## src/rtl/float_add_norm.sv

```systemverilog
// ============================================================================
// Module      : float_add_norm
// Description : Post-add renormalization for the floating-point adder.
//               Takes the raw 48-bit coefficient sum, its carry-out, the
//               pre-normalize exponent and the leading-zero count, then
//               applies the normalizing shift and exponent correction over a
//               fixed two-stage pipeline with no backpressure.
//               Optional build macro: FLOAT_NORM_UFLOW_FLUSH_EN
//                 defined   -> underflowed results flush to true zero
//                 undefined -> underflowed results pass through, flag only
// Revision    : 1.0 - initial release
// ============================================================================
`default_nettype none

module float_add_norm #(
    parameter int               EXP_W     = 15,
    parameter logic [EXP_W-1:0] UFLOW_LIM = 15'o20000,
    parameter logic [EXP_W-1:0] OFLOW_LIM = 15'o60000
) (
    input  logic             clk,
    input  logic             rst,
    input  logic             i_valid,
    input  logic             i_sign,
    input  logic [EXP_W-1:0] i_exp,
    input  logic             i_carry,
    input  logic [47:0]      i_coef,
    input  logic [6:0]       i_lzc,
    input  logic [2:0]       i_tag,
    output logic             o_valid,
    output logic             o_sign,
    output logic [EXP_W-1:0] o_exp,
    output logic [47:0]      o_coef,
    output logic [2:0]       o_tag,
    output logic             o_zero,
    output logic             o_uflow,
    output logic             o_oflow
);

    // Path encoding carried from stage 1 into stage 2.
    localparam logic [1:0] c_PATH_NORM  = 2'd0;
    localparam logic [1:0] c_PATH_CARRY = 2'd1;
    localparam logic [1:0] c_PATH_ZERO  = 2'd2;

    // ------------------------------------------------------------------
    // Stage 1 : path select and coarse (byte) shift
    // ------------------------------------------------------------------
    logic             w_is_zero;
    logic [5:0]       w_coarse_amt;
    logic [47:0]      w_coarse_coef;
    logic [1:0]       w_path;
    logic [47:0]      w_s1_coef;
    logic [5:0]       w_s1_lzc;

    logic             r_s1_valid;
    logic             r_s1_sign;
    logic [EXP_W-1:0] r_s1_exp;
    logic [47:0]      r_s1_coef;
    logic [5:0]       r_s1_lzc;
    logic [2:0]       r_s1_tag;
    logic [1:0]       r_s1_path;

    // Choose the path and perform the multiple-of-8 part of the left shift.
    always_comb begin
        w_is_zero     = !i_carry && (i_lzc >= 7'd48);
        w_coarse_amt  = {i_lzc[5:3], 3'b000};
        w_coarse_coef = i_coef << w_coarse_amt;
        w_path        = c_PATH_NORM;
        w_s1_coef     = w_coarse_coef;
        w_s1_lzc      = i_lzc[5:0];
        if (i_carry) begin
            // Carry-out becomes the new leading one; shift right by one.
            w_path    = c_PATH_CARRY;
            w_s1_coef = {1'b1, i_coef[47:1]};
            w_s1_lzc  = 6'd0;
        end else if (w_is_zero) begin
            w_path    = c_PATH_ZERO;
            w_s1_coef = 48'd0;
            w_s1_lzc  = 6'd0;
        end
    end

    // Stage 1 register: valid shifts every cycle, data loads only on valid.
    always_ff @(posedge clk) begin
        if (rst) begin
            r_s1_valid <= 1'b0;
            r_s1_sign  <= 1'b0;
            r_s1_exp   <= '0;
            r_s1_coef  <= 48'd0;
            r_s1_lzc   <= 6'd0;
            r_s1_tag   <= 3'd0;
            r_s1_path  <= c_PATH_NORM;
        end else begin
            r_s1_valid <= i_valid;
            if (i_valid) begin
                r_s1_sign <= i_sign;
                r_s1_exp  <= i_exp;
                r_s1_coef <= w_s1_coef;
                r_s1_lzc  <= w_s1_lzc;
                r_s1_tag  <= i_tag;
                r_s1_path <= w_path;
            end
        end
    end

    // ------------------------------------------------------------------
    // Stage 2 : fine shift, exponent correction, range flags
    // ------------------------------------------------------------------
    logic [47:0]      w_fine_coef;
    logic [EXP_W:0]   w_exp_ext;
    logic [EXP_W-1:0] w_exp_lo;
    logic             w_exp_hi;
    logic             w_borrow;
    logic             w_cout;
    logic             w_s2_zero_path;
    logic             w_uflow;
    logic             w_oflow;
    logic             w_flush;
    logic             w_res_zero;

    // Finish the shift and compute the corrected exponent one bit wider so
    // that both borrow (negative) and carry past EXP_W bits are visible.
    always_comb begin
        w_fine_coef    = r_s1_coef << r_s1_lzc[2:0];
        w_s2_zero_path = (r_s1_path == c_PATH_ZERO);
        if (r_s1_path == c_PATH_CARRY) begin
            w_exp_ext = {1'b0, r_s1_exp} + {{EXP_W{1'b0}}, 1'b1};
        end else begin
            w_exp_ext = {1'b0, r_s1_exp} - {{(EXP_W-5){1'b0}}, r_s1_lzc};
        end
        w_exp_hi = w_exp_ext[EXP_W];
        w_exp_lo = w_exp_ext[EXP_W-1:0];
        // The extra bit means borrow on the subtract path, carry on increment.
        w_borrow = w_exp_hi && (r_s1_path == c_PATH_NORM);
        w_cout   = w_exp_hi && (r_s1_path == c_PATH_CARRY);
        w_uflow  = !w_s2_zero_path && !w_cout &&
                   (w_borrow || (w_exp_lo < UFLOW_LIM));
        w_oflow  = !w_s2_zero_path && !w_borrow &&
                   (w_cout || (w_exp_lo >= OFLOW_LIM));
`ifdef FLOAT_NORM_UFLOW_FLUSH_EN
        w_flush = w_uflow;
`else
        w_flush = 1'b0;
`endif
        w_res_zero = w_s2_zero_path || w_flush;
    end

    logic             r_o_valid;
    logic             r_o_sign;
    logic [EXP_W-1:0] r_o_exp;
    logic [47:0]      r_o_coef;
    logic [2:0]       r_o_tag;
    logic             r_o_zero;
    logic             r_o_uflow;
    logic             r_o_oflow;

    // Output register: valid shifts every cycle, data holds across bubbles.
    always_ff @(posedge clk) begin
        if (rst) begin
            r_o_valid <= 1'b0;
            r_o_sign  <= 1'b0;
            r_o_exp   <= '0;
            r_o_coef  <= 48'd0;
            r_o_tag   <= 3'd0;
            r_o_zero  <= 1'b0;
            r_o_uflow <= 1'b0;
            r_o_oflow <= 1'b0;
        end else begin
            r_o_valid <= r_s1_valid;
            if (r_s1_valid) begin
                r_o_tag   <= r_s1_tag;
                r_o_zero  <= w_res_zero;
                r_o_uflow <= w_uflow;
                r_o_oflow <= w_oflow;
                if (w_res_zero) begin
                    r_o_sign <= 1'b0;
                    r_o_exp  <= '0;
                    r_o_coef <= 48'd0;
                end else begin
                    r_o_sign <= r_s1_sign;
                    r_o_exp  <= w_exp_lo;
                    r_o_coef <= w_fine_coef;
                end
            end
        end
    end

    assign o_valid = r_o_valid;
    assign o_sign  = r_o_sign;
    assign o_exp   = r_o_exp;
    assign o_coef  = r_o_coef;
    assign o_tag   = r_o_tag;
    assign o_zero  = r_o_zero;
    assign o_uflow = r_o_uflow;
    assign o_oflow = r_o_oflow;

endmodule

`default_nettype wire

```

## config.mk

```make
export PLATFORM = ihp-sg13g2
export DESIGN_NAME = float_add_norm
export DESIGN_NICKNAME = d
export VERILOG_FILES = /design/src/rtl/float_add_norm.sv
export SDC_FILE = /design/constraint.sdc
export NUM_CORES = 1
export LEC_CHECK = 0
export BUFFER_PORTS_ARGS = -buffer_cell sg13g2_buf_4
export CAP_MARGIN = 20
export CORE_AREA = 20 20 141 264
export CTS_CLUSTER_DIAMETER = 100
export CTS_CLUSTER_SIZE = 8
export DETAILED_ROUTE_END_ITERATION = 8
export DIE_AREA = 0 0 161 284
export PLACE_DENSITY = 0.83
export RECOVER_POWER = 50
export SETUP_SLACK_MARGIN = 0.3
export SYNTH_ARGS = -nofsm -noshare
export SYNTH_HDL_FRONTEND = slang
export SYNTH_SLANG_ARGS = --single-unit
```

## constraint.sdc

```tcl
create_clock -name clk -period 2.89 [get_ports clk]
set_input_delay 0 -clock clk [delete_from_list [all_inputs] [get_ports clk]]
set_output_delay 0 -clock clk [all_outputs]
set_load 0.05 [all_outputs]
```

==> impl_metrics.yaml, run 1 <==
die:
  num_rows: 63
  die_area_mm2: 0.0457
  die_h_um: 284
  die_w_um: 161
  nWellTaps: 0
  io-pin-count: 149
  core_area_mm2: 0.0287
  start_util: 0.600
finish:
  final_cell_area_mm2: 0.0233
  register_area_mm2: 0.00720
  num-fill-cells: 1041
  drive_above_1_share: 0.0813
  multiInputGateArea_mm2: 0.00891
  layout.nets: 1616
  areaGrowthSynthToFinish_pct: 35.2
  n_antenna_cell: 0
synthesis:
  synth_top_cell_by_area: "dfrbpq_1"
  synth_common_cells: "mux2_1, dfrbpq_1, nand2_1"
  synth_area_per_cell_um2: 16.1
  synth_warnings: 1
  synthXorXnorAreaFrac: 0.0202
  synth_area_leaders: "dfrbpq_1, mux2_1, a22oi_1"
  synthCells: 1072
  yosys_register_bits: 147
  synth_simple_gate_area_frac: 0.155
  synthFlopType: "dfrbpq_1"
  yosysMostFrequentCell: "mux2_1"
  ys_types: 33
  syn-cell-area_mm2: 0.0172
  synth_comb_area_leader: "multiplexers"
  synthMuxAreaShare: 0.175
  synth_top_area_share: 0.418
  synth_compound_area_frac: 0.168
  yosysSeqAreaShare: 0.418
timing:
  setup_tns_ns: 0
  finalCriticalPeriod_ns: 2.43
  finClkSkew_ns: 0.00673
  slew_headroom: 0.770
  worst_pin_slew_ns: 0.576
  rsz0062_at_grt: "no"
  setup_ws_ns: 0.464
  slew_violations: 0
  setup_viol: 0
  hold_viol_final: 0
  clock.fmax_mhz: 412
  timing.final.crit_share: 0.840
  fanout_violations: 1
cts:
  htreeDepth: 5
  cts_root_buf: "buf_8"
  clockBufferDepth: 3
  clk_pin_slew_ns: 0.03
  cts_buffers: 49
  cts-resized-gates: 0
  cts_tree: "done"
  clk_latency_ns: 0.37
  cts_sinks: 147
placement:
  post-place-ws_ns: 0.643
  place_area_mm2: 0.0203
  gp_congestion: 0.683
  post-dp-hpwl_um: 34800
  io_buffers: 148
critical_path:
  r2r_end: "o_uflow$_SDFFE_PP0P_"
  crit_required_ns: 3.14
  cp_slowest_cell: "nor3_1"
  arrival_ns: 2.67
  cp_slowest_stage_delay_ns: 0.47
  reg2reg_from: "r_s1_lzc[1]$_SDFFE_PP0P_"
  r2r_cells: 13
  path_cells: "dlygate4sd3_1 > buf_1 > inv_1 > buf_1 > nor2_1 > nand2_1 > nor3_1 > nand2_1 > dlygate4sd3_1 > o21ai_1 > dlygate4sd3_1"
  crit_family: "buffers and inverters"
  crit_top_cell: "dlygate4sd3_1"
  path_class: "input port to flip-flop"
  rrSetupSlack_ns: 0.57
  critPathCaptureType: "flip-flop"
  cp_max_fo: 8
  cp-start-kind: "input port"
  crit_buf_inv: 6
drt:
  ant_nets: 0
  wl_metal3_um: 16200
  wl_per_cell_um: 30.6
  wl_metal4_um: 7270
  wl_metal2_um: 23900
  drt_iter0_markers: 960
  drt-pass1-iter-count: 5
  wl_um: 47400
  vias_per_cell: 6.62
  drt_drc_violations_left: 0
  vias: 10300
worst_hold_path:
  min_from: "i_lzc[3]"
  whs_path_depth: 4
  min-delay-path-class: "input port to flip-flop"
  holdPathEnd: "r_s1_lzc[3]$_SDFFE_PP0P_"
global_routing:
  grt_pass1_vias: 9460
  grt_first_pass_wirelength_um: 70700
  grt_use_total: 0.138
  gr-total-overflow: 0
  grt_start_max_net_pins: 17
  antenna_found_initial: 0
power_and_ir_drop:
  irDropWorstVdd_mv: 6.65
  pwr_density_cell_mw_per_mm2: 257
  power.leakage_uw: 0.539
outcome:
  violations: "max-fanout violations"
  status: "finished, violations left"
job:
  cap_violations: 0
==> flip-flops by register name, summed over array words and instances, names as in the netlist, 2 cells and up <==
register and count:
o_exp 15, o_coef 48, o_tag 3, r_s1_path 2
r_s1_exp 15, r_s1_coef 48, r_s1_lzc 6, r_s1_tag 3
==> kinds of logic after synthesis <==
kind of cell	after synthesis
other cells	1
mux	157
simple gates	323
xor+xnor	24
compound gates	278
buf+inv	142
flops	147
==> timing repair <==
item                      in CTS  in global routing
setup buffers                  0                  0
hold buffers                 117                  0
hold endpoints to repair      78                  0
==> worst reg2reg max path: cells and delay by family, from the launching register on <==
kind	cells	stage delay, ns
xor gates and xnor gates	1	0.15
and+or+nand+nor	6	0.97
DFF	1	0.18
buffers and inverters	3	0.56
AOI/OAI and AO/OA	3	0.31
==> cell usage in the layout (no fill, tap or decap), types with 33 or more instances in the layout <==
cell / count
buf_8: 33
nand2_1: 125
a21oi_1: 66
dfrbpq_1: 147
inv_1: 46
tiehi: 147
a22oi_1: 102
buf_1: 185
dlygate4sd3_1: 117
o21ai_1: 74
buf_4: 76
nor2_1: 80
a221oi_1: 35
mux2_1: 149
==> power breakdown <==
part           internal (uW)  switching [uW]
registers               2850            48.6
logic                    322             376
clock network           1650             739
total                   4830            1160
==> metal layers <==
metal	part of all wire	global-route usage	up-vias
Metal3	0.34	0.157	746
Metal1	-	-	4783
Metal2	0.50	0.385	4710
Metal4	0.15	0.0411	20
Metal5	0.00078	0	-
==> metrics by stage <==
stage	util	power [uW]	hold WS (ns)	cells
after floorplan	-	3290	0.0956	1218
after global placement	0.709	3500	0.186	1370
after detailed placement	0.709	3510	0.185	1370
after CTS	0.830	5980	0.0157	1549
after global routing	0.812	6130	0.0551	1549
final	0.812	5990	0.0500	1549
==> cell type report <==
type                       instances  share of cell area
clock buffer                      49              0.0646
clock inverter                    13             0.00304
inverter                          33             0.00771
multi-input combinational        782               0.383
sequential                       147               0.309
tie                              147              0.0458
timing repair buffer             378               0.187
==> how the worst max path moves through the flow <==
| stage | startpoint | to | slack [ns] | cells past startpoint |
|---|---|---|---|---|
| floorplan | r_s1_lzc[0]$_SDFFE_PP0P_ | o_uflow$_SDFFE_PP0P_ | 1.08 | 13 |
| global placement | r_s1_lzc[1]$_SDFFE_PP0P_ | o_uflow$_SDFFE_PP0P_ | 0.74 | 13 |
| detailed placement | r_s1_lzc[1]$_SDFFE_PP0P_ | o_uflow$_SDFFE_PP0P_ | 0.64 | 13 |
| CTS | r_s1_lzc[1]$_SDFFE_PP0P_ | o_uflow$_SDFFE_PP0P_ | 0.62 | 13 |
| global route | i_valid | r_s1_coef[2]$_SDFFE_PP0P_ | 0.33 | 11 |
| finish | i_valid | r_s1_coef[2]$_SDFFE_PP0P_ | 0.46 | 11 |
Note: power is estimated with default switching activity, not from simulation.
==> inputs of run 2 (changes only) <==
- CORE_AREA: 20 20 141 264 -> 20 20 149 279
- DIE_AREA: 0 0 161 284 -> 0 0 169 299
- PLACE_DENSITY: 0.83 -> 0.78
- clock period: 2.89 -> 2 ns (I/O delays scaled with it)
==> run 2 against run 1 <==
Compared with the run above:
- the flow still finishes with violations (max-fanout violations)
- flip-flop and latch count did not move
- worst setup slack got worse by 0.35 ns
- utilization fell by 8.8 points
- sequential share of layout area fell by 0.35 points
- global-route usage fell by 1.7 points
- critical path type is now flip-flop to flip-flop
- highest routed layer unchanged
==> impl_metrics.yaml, run 2 (synthesis gave the netlist of run 1 again) <==
outcome:
  status: "finished, violations left"
  violations: "max-fanout violations"
cts:
  htreeDepth: 5
  cts_sinks: 147
  clk_pin_slew_ns: 0.03
  clk_latency_ns: 0.37
  cts_root_buf: "buf_8"
  cts_buffers: 49
  clockBufferDepth: 3
  cts_tree: "done"
critical_path:
  r2r_end: "o_exp[11]$_SDFFE_PP0P_"
  path_class: "flip-flop to flip-flop"
  cp_max_fo: 6
  arrival_ns: 2.11
  cp-start-kind: "flip-flop"
  crit_required_ns: 2.23
  r2r_cells: 10
  critPathCaptureType: "flip-flop"
  rrSetupSlack_ns: 0.12
  reg2reg_from: "r_s1_lzc[0]$_SDFFE_PP0P_"
power_and_ir_drop:
  pwr_density_cell_mw_per_mm2: 367
  power.leakage_uw: 0.747
  irDropWorstVdd_mv: 11.2
drt:
  vias_per_cell: 6.42
  ant_nets: 0
  vias: 10100
  wl_per_cell_um: 29.3
  drt_iter0_markers: 914
  wl_um: 46000
  drt-pass1-iter-count: 5
  drt_drc_violations_left: 0
die:
  start_util: 0.529
  die_area_mm2: 0.0505
  die_h_um: 299
  nWellTaps: 0
  num_rows: 67
  io-pin-count: 149
  core_area_mm2: 0.0326
  die_w_um: 169
timing:
  fanout_violations: 1
  worst_pin_slew_ns: 0.500
  slew_headroom: 0.800
  rsz0062_at_grt: "yes"
  hold_ws_ns: 0.0459
  timing.final.crit_share: 0.941
  finClkSkew_ns: 0.0109
  setup_viol: 0
  hold_viol_final: 0
  clock.fmax_mhz: 532
  finalCriticalPeriod_ns: 1.88
  slew_violations: 0
job:
  cap_violations: 0
placement:
  gp_congestion: 0.600
  dp_cells: 1374
  io_buffers: 148
  post-dp-hpwl_um: 34000
finish:
  layout_common_cells: "buf_1, mux2_1, tiehi"
  areaGrowthSynthToFinish_pct: 36.9
  drive_above_1_share: 0.110
  n_antenna_cell: 0
  layout.nets: 1639
  layout_commonest_cell: "buf_1"
  instances_no_fill: 1572
global_routing:
  grt_pass1_vias: 9496
  grt_first_pass_wirelength_um: 68600
  gr-total-overflow: 0
  antenna_found_initial: 0
  grt_start_max_net_pins: 17
  grt_use_total: 0.121
worst_hold_path:
  min-delay-path-class: "input port to flip-flop"
  whs_path_depth: 5
  min_from: "i_lzc[3]"
  holdPathEnd: "r_s1_coef[21]$_SDFFE_PP0P_"
==> run 2: stage by stage <==
stage / instance area [um2] / power (uW) / setup slack (ns) / util / setup TNS, ns
after floorplan: 18300 / 4760 / 0.216 / - / 0
after global placement: 20400 / 5060 / 0.0483 / 0.625 / 0
after detailed placement: 20400 / 5070 / 0.000844 / 0.625 / 0
after CTS: 24000 / 8650 / 0.254 / 0.736 / 0
after global routing: 23600 / 8880 / -0.0143 / 0.724 / -0.0162
final: 23600 / 8650 / 0.119 / 0.724 / 0
==> run 2: how the worst max path moves through the flow <==
stage                                   startpoint                endpoint  slack [ns]  cells past startpoint
after global placement    r_s1_lzc[0]$_SDFFE_PP0P_  o_exp[11]$_SDFFE_PP0P_        0.05                     10
after CTS                 r_s1_lzc[1]$_SDFFE_PP0P_  o_exp[11]$_SDFFE_PP0P_        0.25                     10
after floorplan           r_s1_lzc[0]$_SDFFE_PP0P_    o_uflow$_SDFFE_PP0P_        0.22                     14
after global routing      r_s1_lzc[0]$_SDFFE_PP0P_  o_exp[11]$_SDFFE_PP0P_       -0.01                     10
final                     r_s1_lzc[0]$_SDFFE_PP0P_  o_exp[11]$_SDFFE_PP0P_        0.12                     10
after detailed placement  r_s1_lzc[0]$_SDFFE_PP0P_  o_exp[11]$_SDFFE_PP0P_      0.0008                     10
==> run 2: layer usage <==
| layer | GRT usage | vias up | routed length (um) |
|---|---|---|---|
| Metal1 | - | 4820 | - |
| Metal2 | 0.335 | 4603 | 23700 |
| Metal3 | 0.144 | 663 | 16100 |
| Metal4 | 0.0312 | 14 | 6140 |
| Metal5 | 0 | - | 19 |
==> run 2: worst max-delay path: stages (launching register included) <==
cell	delay (ns)
dfrbpq_2	0.20
or4_1	0.24
xor2_1	0.14
a22oi_1	0.15
o21ai_1	0.12
and4_2	0.25
buf_8	0.10
and3_2	0.16
nand3_1	0.13
xnor2_1	0.15
o21ai_1	0.10
==> run 2: power breakdown <==
group,switching [uW],internal (uW)
logic,545,479
registers,68.5,4120
clock network,1050,2390
total,1660,6990
==> run 2: area by class of cell <==
class	instances	area [um2]
flip-flops and latches	147	7210
clock inverters	13	70.8
repair buffers	401	4540
fillers	1439	8990
tie cells	147	1070
multi-input cells	782	9020
inverters	33	180
clock buffers	49	1500
==> run 2: timing repair <==
item / CTS / global route
setup buffers: 19 / 10
endpoints found under the hold margin: 81 / 0
setup endpoints to repair: 23 / 38
hold buffers: 107 / 0
resized for setup: 28 / 20
pin swaps: 18 / 10
==> inputs of run 3 (changes only) <==
- ABC_AREA: unset -> 1
- CORE_AREA: 20 20 149 279 -> 20 20 147 275
- DIE_AREA: 0 0 169 299 -> 0 0 167 295
==> run 3 against run 2 <==
Compared with the run above:
- first-iteration DRC count rose by 21%
- critical path depth rose by 17
- hold slack improved by 0.0049 ns
- register-to-register slack got worse by 0.58 ns
- combinational power rose by 45%
- largest cell class unchanged
- clock power barely moved
- via count rose by 11%
- non-clock buffer count rose by 72
- sequential power rose by 1%
- routed wire length rose by 6.6%
- synthesized area fell by 3.1%
- the flow finishes with violations (max-fanout violations, negative setup slack)
- worst setup slack got worse by 0.58 ns
==> impl_metrics.yaml, run 3 <==
outcome:
  status: "finished, violations left"
  violations: "max-fanout violations, negative setup slack"
critical_path:
  cp_max_fo: 5
  critPathCaptureType: "flip-flop"
  cp_slowest_cell: "dfrbpq_2"
  cp_num_cells: 27
  path_class: "flip-flop to flip-flop"
  crit_top_cell: "buf_1"
  crit_required_ns: 2.25
  crit_buf_inv: 19
  cp_slowest_stage_delay_ns: 0.22
  cp-start-kind: "flip-flop"
  crit_family: "buffers and inverters"
  arrival_ns: 2.70
  r2r_cells: 27
drt:
  wl_um: 49100
  vias_per_cell: 6.19
  wl_per_cell_um: 27.1
  ant_nets: 0
  vias: 11200
  wl_metal2_um: 23900
  drt_drc_violations_left: 0
  wl_metal3_um: 17200
  drt_iter0_markers: 1108
  wl_metal4_um: 7980
  drt-pass1-iter-count: 5
power_and_ir_drop:
  pwr_density_cell_mw_per_mm2: 389
  power_frac_seq: 0.462
  pwr-share-clk: 0.377
  power.leakage_uw: 0.683
  combPwrFrac: 0.161
  p_sw_uw: 2030
  irDropWorstVdd_mv: 12.5
  internal_power_uw: 7160
  swShare: 0.221
cts:
  cts_root_buf: "buf_8"
  cts_tree: "done"
  clk_pin_slew_ns: 0.03
  clockBufferDepth: 3
  htreeDepth: 5
  cts_sinks: 147
  clk_latency_ns: 0.38
  cts_buffers: 49
timing:
  slew_headroom: 0.867
  timing.final.crit_share: 1.23
  setup_ws_ns: -0.458
  slew_violations: 0
  finalCriticalPeriod_ns: 2.46
  setup_viol: 10
  clock.fmax_mhz: 407
  fanout_violations: 1
  rsz0062_at_grt: "yes"
  worst_pin_slew_ns: 0.334
  finClkSkew_ns: 0.0144
  hold_viol_final: 0
global_routing:
  grt_pass1_vias: 10100
  antenna_found_initial: 0
  gr-total-overflow: 0
  grt_start_max_net_pins: 17
  grt_use_total: 0.126
  grt_first_pass_wirelength_um: 70400
finish:
  instances_no_fill: 1812
  num-fill-cells: 1411
  layout_common_cells: "buf_1, o21ai_1, tiehi"
  final_cell_area_mm2: 0.0236
  areaGrowthSynthToFinish_pct: 41.5
  n_antenna_cell: 0
  layout.nets: 1879
  layout_commonest_cell: "buf_1"
  multiInputGateArea_mm2: 0.00827
  register_area_mm2: 0.00721
  drive_above_1_share: 0.107
die:
  die_area_mm2: 0.0493
  num_rows: 66
  start_util: 0.528
  die_h_um: 295
  io-pin-count: 149
  core_area_mm2: 0.0316
  die_w_um: 167
  nWellTaps: 0
synthesis:
  yosys_register_bits: 147
  yosysSeqAreaShare: 0.431
  synth_top_cell_by_area: "dfrbpq_1"
  synthFlopType: "dfrbpq_1"
  synthCells: 1230
  ys_types: 27
  yosysMostFrequentCell: "o21ai_1"
  synth_top_area_share: 0.431
  synth_common_cells: "o21ai_1, dfrbpq_1, a21oi_1"
  synth_area_per_cell_um2: 13.6
  synth_warnings: 1
  synth_area_leaders: "dfrbpq_1, o21ai_1, a21oi_1"
  syn-cell-area_mm2: 0.0167
job:
  cap_violations: 0
worst_hold_path:
  whs_path_depth: 6
  min-delay-path-class: "input port to flip-flop"
placement:
  post-dp-hpwl_um: 35600
  gp_congestion: 0.606
  dp_cells: 1583
  place_area_mm2: 0.0203
  io_buffers: 148
[run 3: changes by cell type after synthesis, moves of 14 or more]
cell / change
a21oi_1: +80
a221oi_1: -29
a22oi_1: -21
inv_1: +62
mux2_1: -130
nand2_2: +14
nand2b_1: +78
nand3_1: +32
nor2b_1: -14
o21ai_1: +153
[run 3: what timing repair did]
action                                  CTS  global route
hold endpoints to repair                 77             0
pin swaps                                12            16
gates resized for setup                  12            34
setup buffers                            62            12
endpoints found under the setup margin    6            48
hold buffers                             93             0
[run 3: power by group through the flow]
stage | sequential [uW] | clock (uW) | combinational, uW
floorplan | 4370 | 0 | 682
global placement | 4280 | 0 | 1210
detailed placement | 4280 | 0 | 1220
CTS | 4250 | 3460 | 1400
global route | 4260 | 3620 | 1590
finish | 4250 | 3460 | 1480
[run 3: kinds of logic after synthesis]
logic type	after synthesis	share of synthesized area
AO/OA/AOI/OAI	464	0.264
AND/OR/NAND/NOR	384	0.191
buffers and inverters	197	0.0773
flip-flops	147	0.431
multiplexers	19	0.0207
XOR/XNOR	18	0.0157
other	1	0.000435
[run 3: area by class of cell]
cell class	count	area share
clock buffers	49	0.0637
clock inverters	13	0.00300
inverters	98	0.0236
multi-input cells	885	0.350
flip-flops and latches	147	0.305
tie cells	147	0.0452
repair buffers	473	0.209
[run 3: stage by stage]
| step | TNS (ns) | power [uW] | util | setup slack [ns] | hold slack (ns) |
|---|---|---|---|---|---|
| after CTS | -0.106 | 9110 | 0.756 | -0.0394 | 0.0122 |
| final | -2.84 | 9190 | 0.747 | -0.458 | 0.0509 |
| after floorplan | 0 | 5060 | - | 0.0643 | 0.104 |
| after global routing | -4.14 | 9470 | 0.747 | -0.591 | 0.0376 |
| after global placement | 0 | 5480 | 0.643 | 0.0135 | 0.173 |
| after detailed placement | -0.201 | 5510 | 0.643 | -0.112 | 0.171 |
[run 3: routing by layer]
layer | global-route usage | part of all wire
Metal3 | 0.152 | 0.35
Metal2 | 0.349 | 0.49
Metal4 | 0.0348 | 0.16
Metal5 | 0 | 0.00029
[run 3: path summary, 6_finish.rpt]
check                       startpoint                          to  slack, ns
max reg2reg  r_s1_path[1]$_SDFFE_PP0P_       o_exp[3]$_SDFFE_PP0P_      -0.46
min                           i_lzc[5]  r_s1_coef[46]$_SDFFE_PP0P_       0.05
min reg2reg   r_s1_tag[2]$_SDFFE_PP0P_    r_s1_tag[2]$_SDFFE_PP0P_       0.29
max          r_s1_path[1]$_SDFFE_PP0P_       o_exp[3]$_SDFFE_PP0P_      -0.46
[run 3: worst reg2reg max path: stages, from the launching register on]
cell and delay [ns]:
dfrbpq_2 0.22, inv_4 0.04, nand2_2 0.07, buf_1 0.10
nand3_1 0.15, xnor2_1 0.18, nand2_1 0.08, nand2_2 0.10
buf_1 0.09, buf_1 0.06, buf_1 0.06, buf_1 0.06
buf_1 0.06, buf_1 0.06, buf_1 0.07, buf_1 0.07
buf_2 0.08, buf_2 0.08, buf_1 0.06, buf_1 0.08
buf_2 0.08, buf_1 0.06, buf_1 0.07, buf_1 0.07
buf_2 0.08, a21oi_2 0.06, o21ai_1 0.07, a21oi_1 0.07
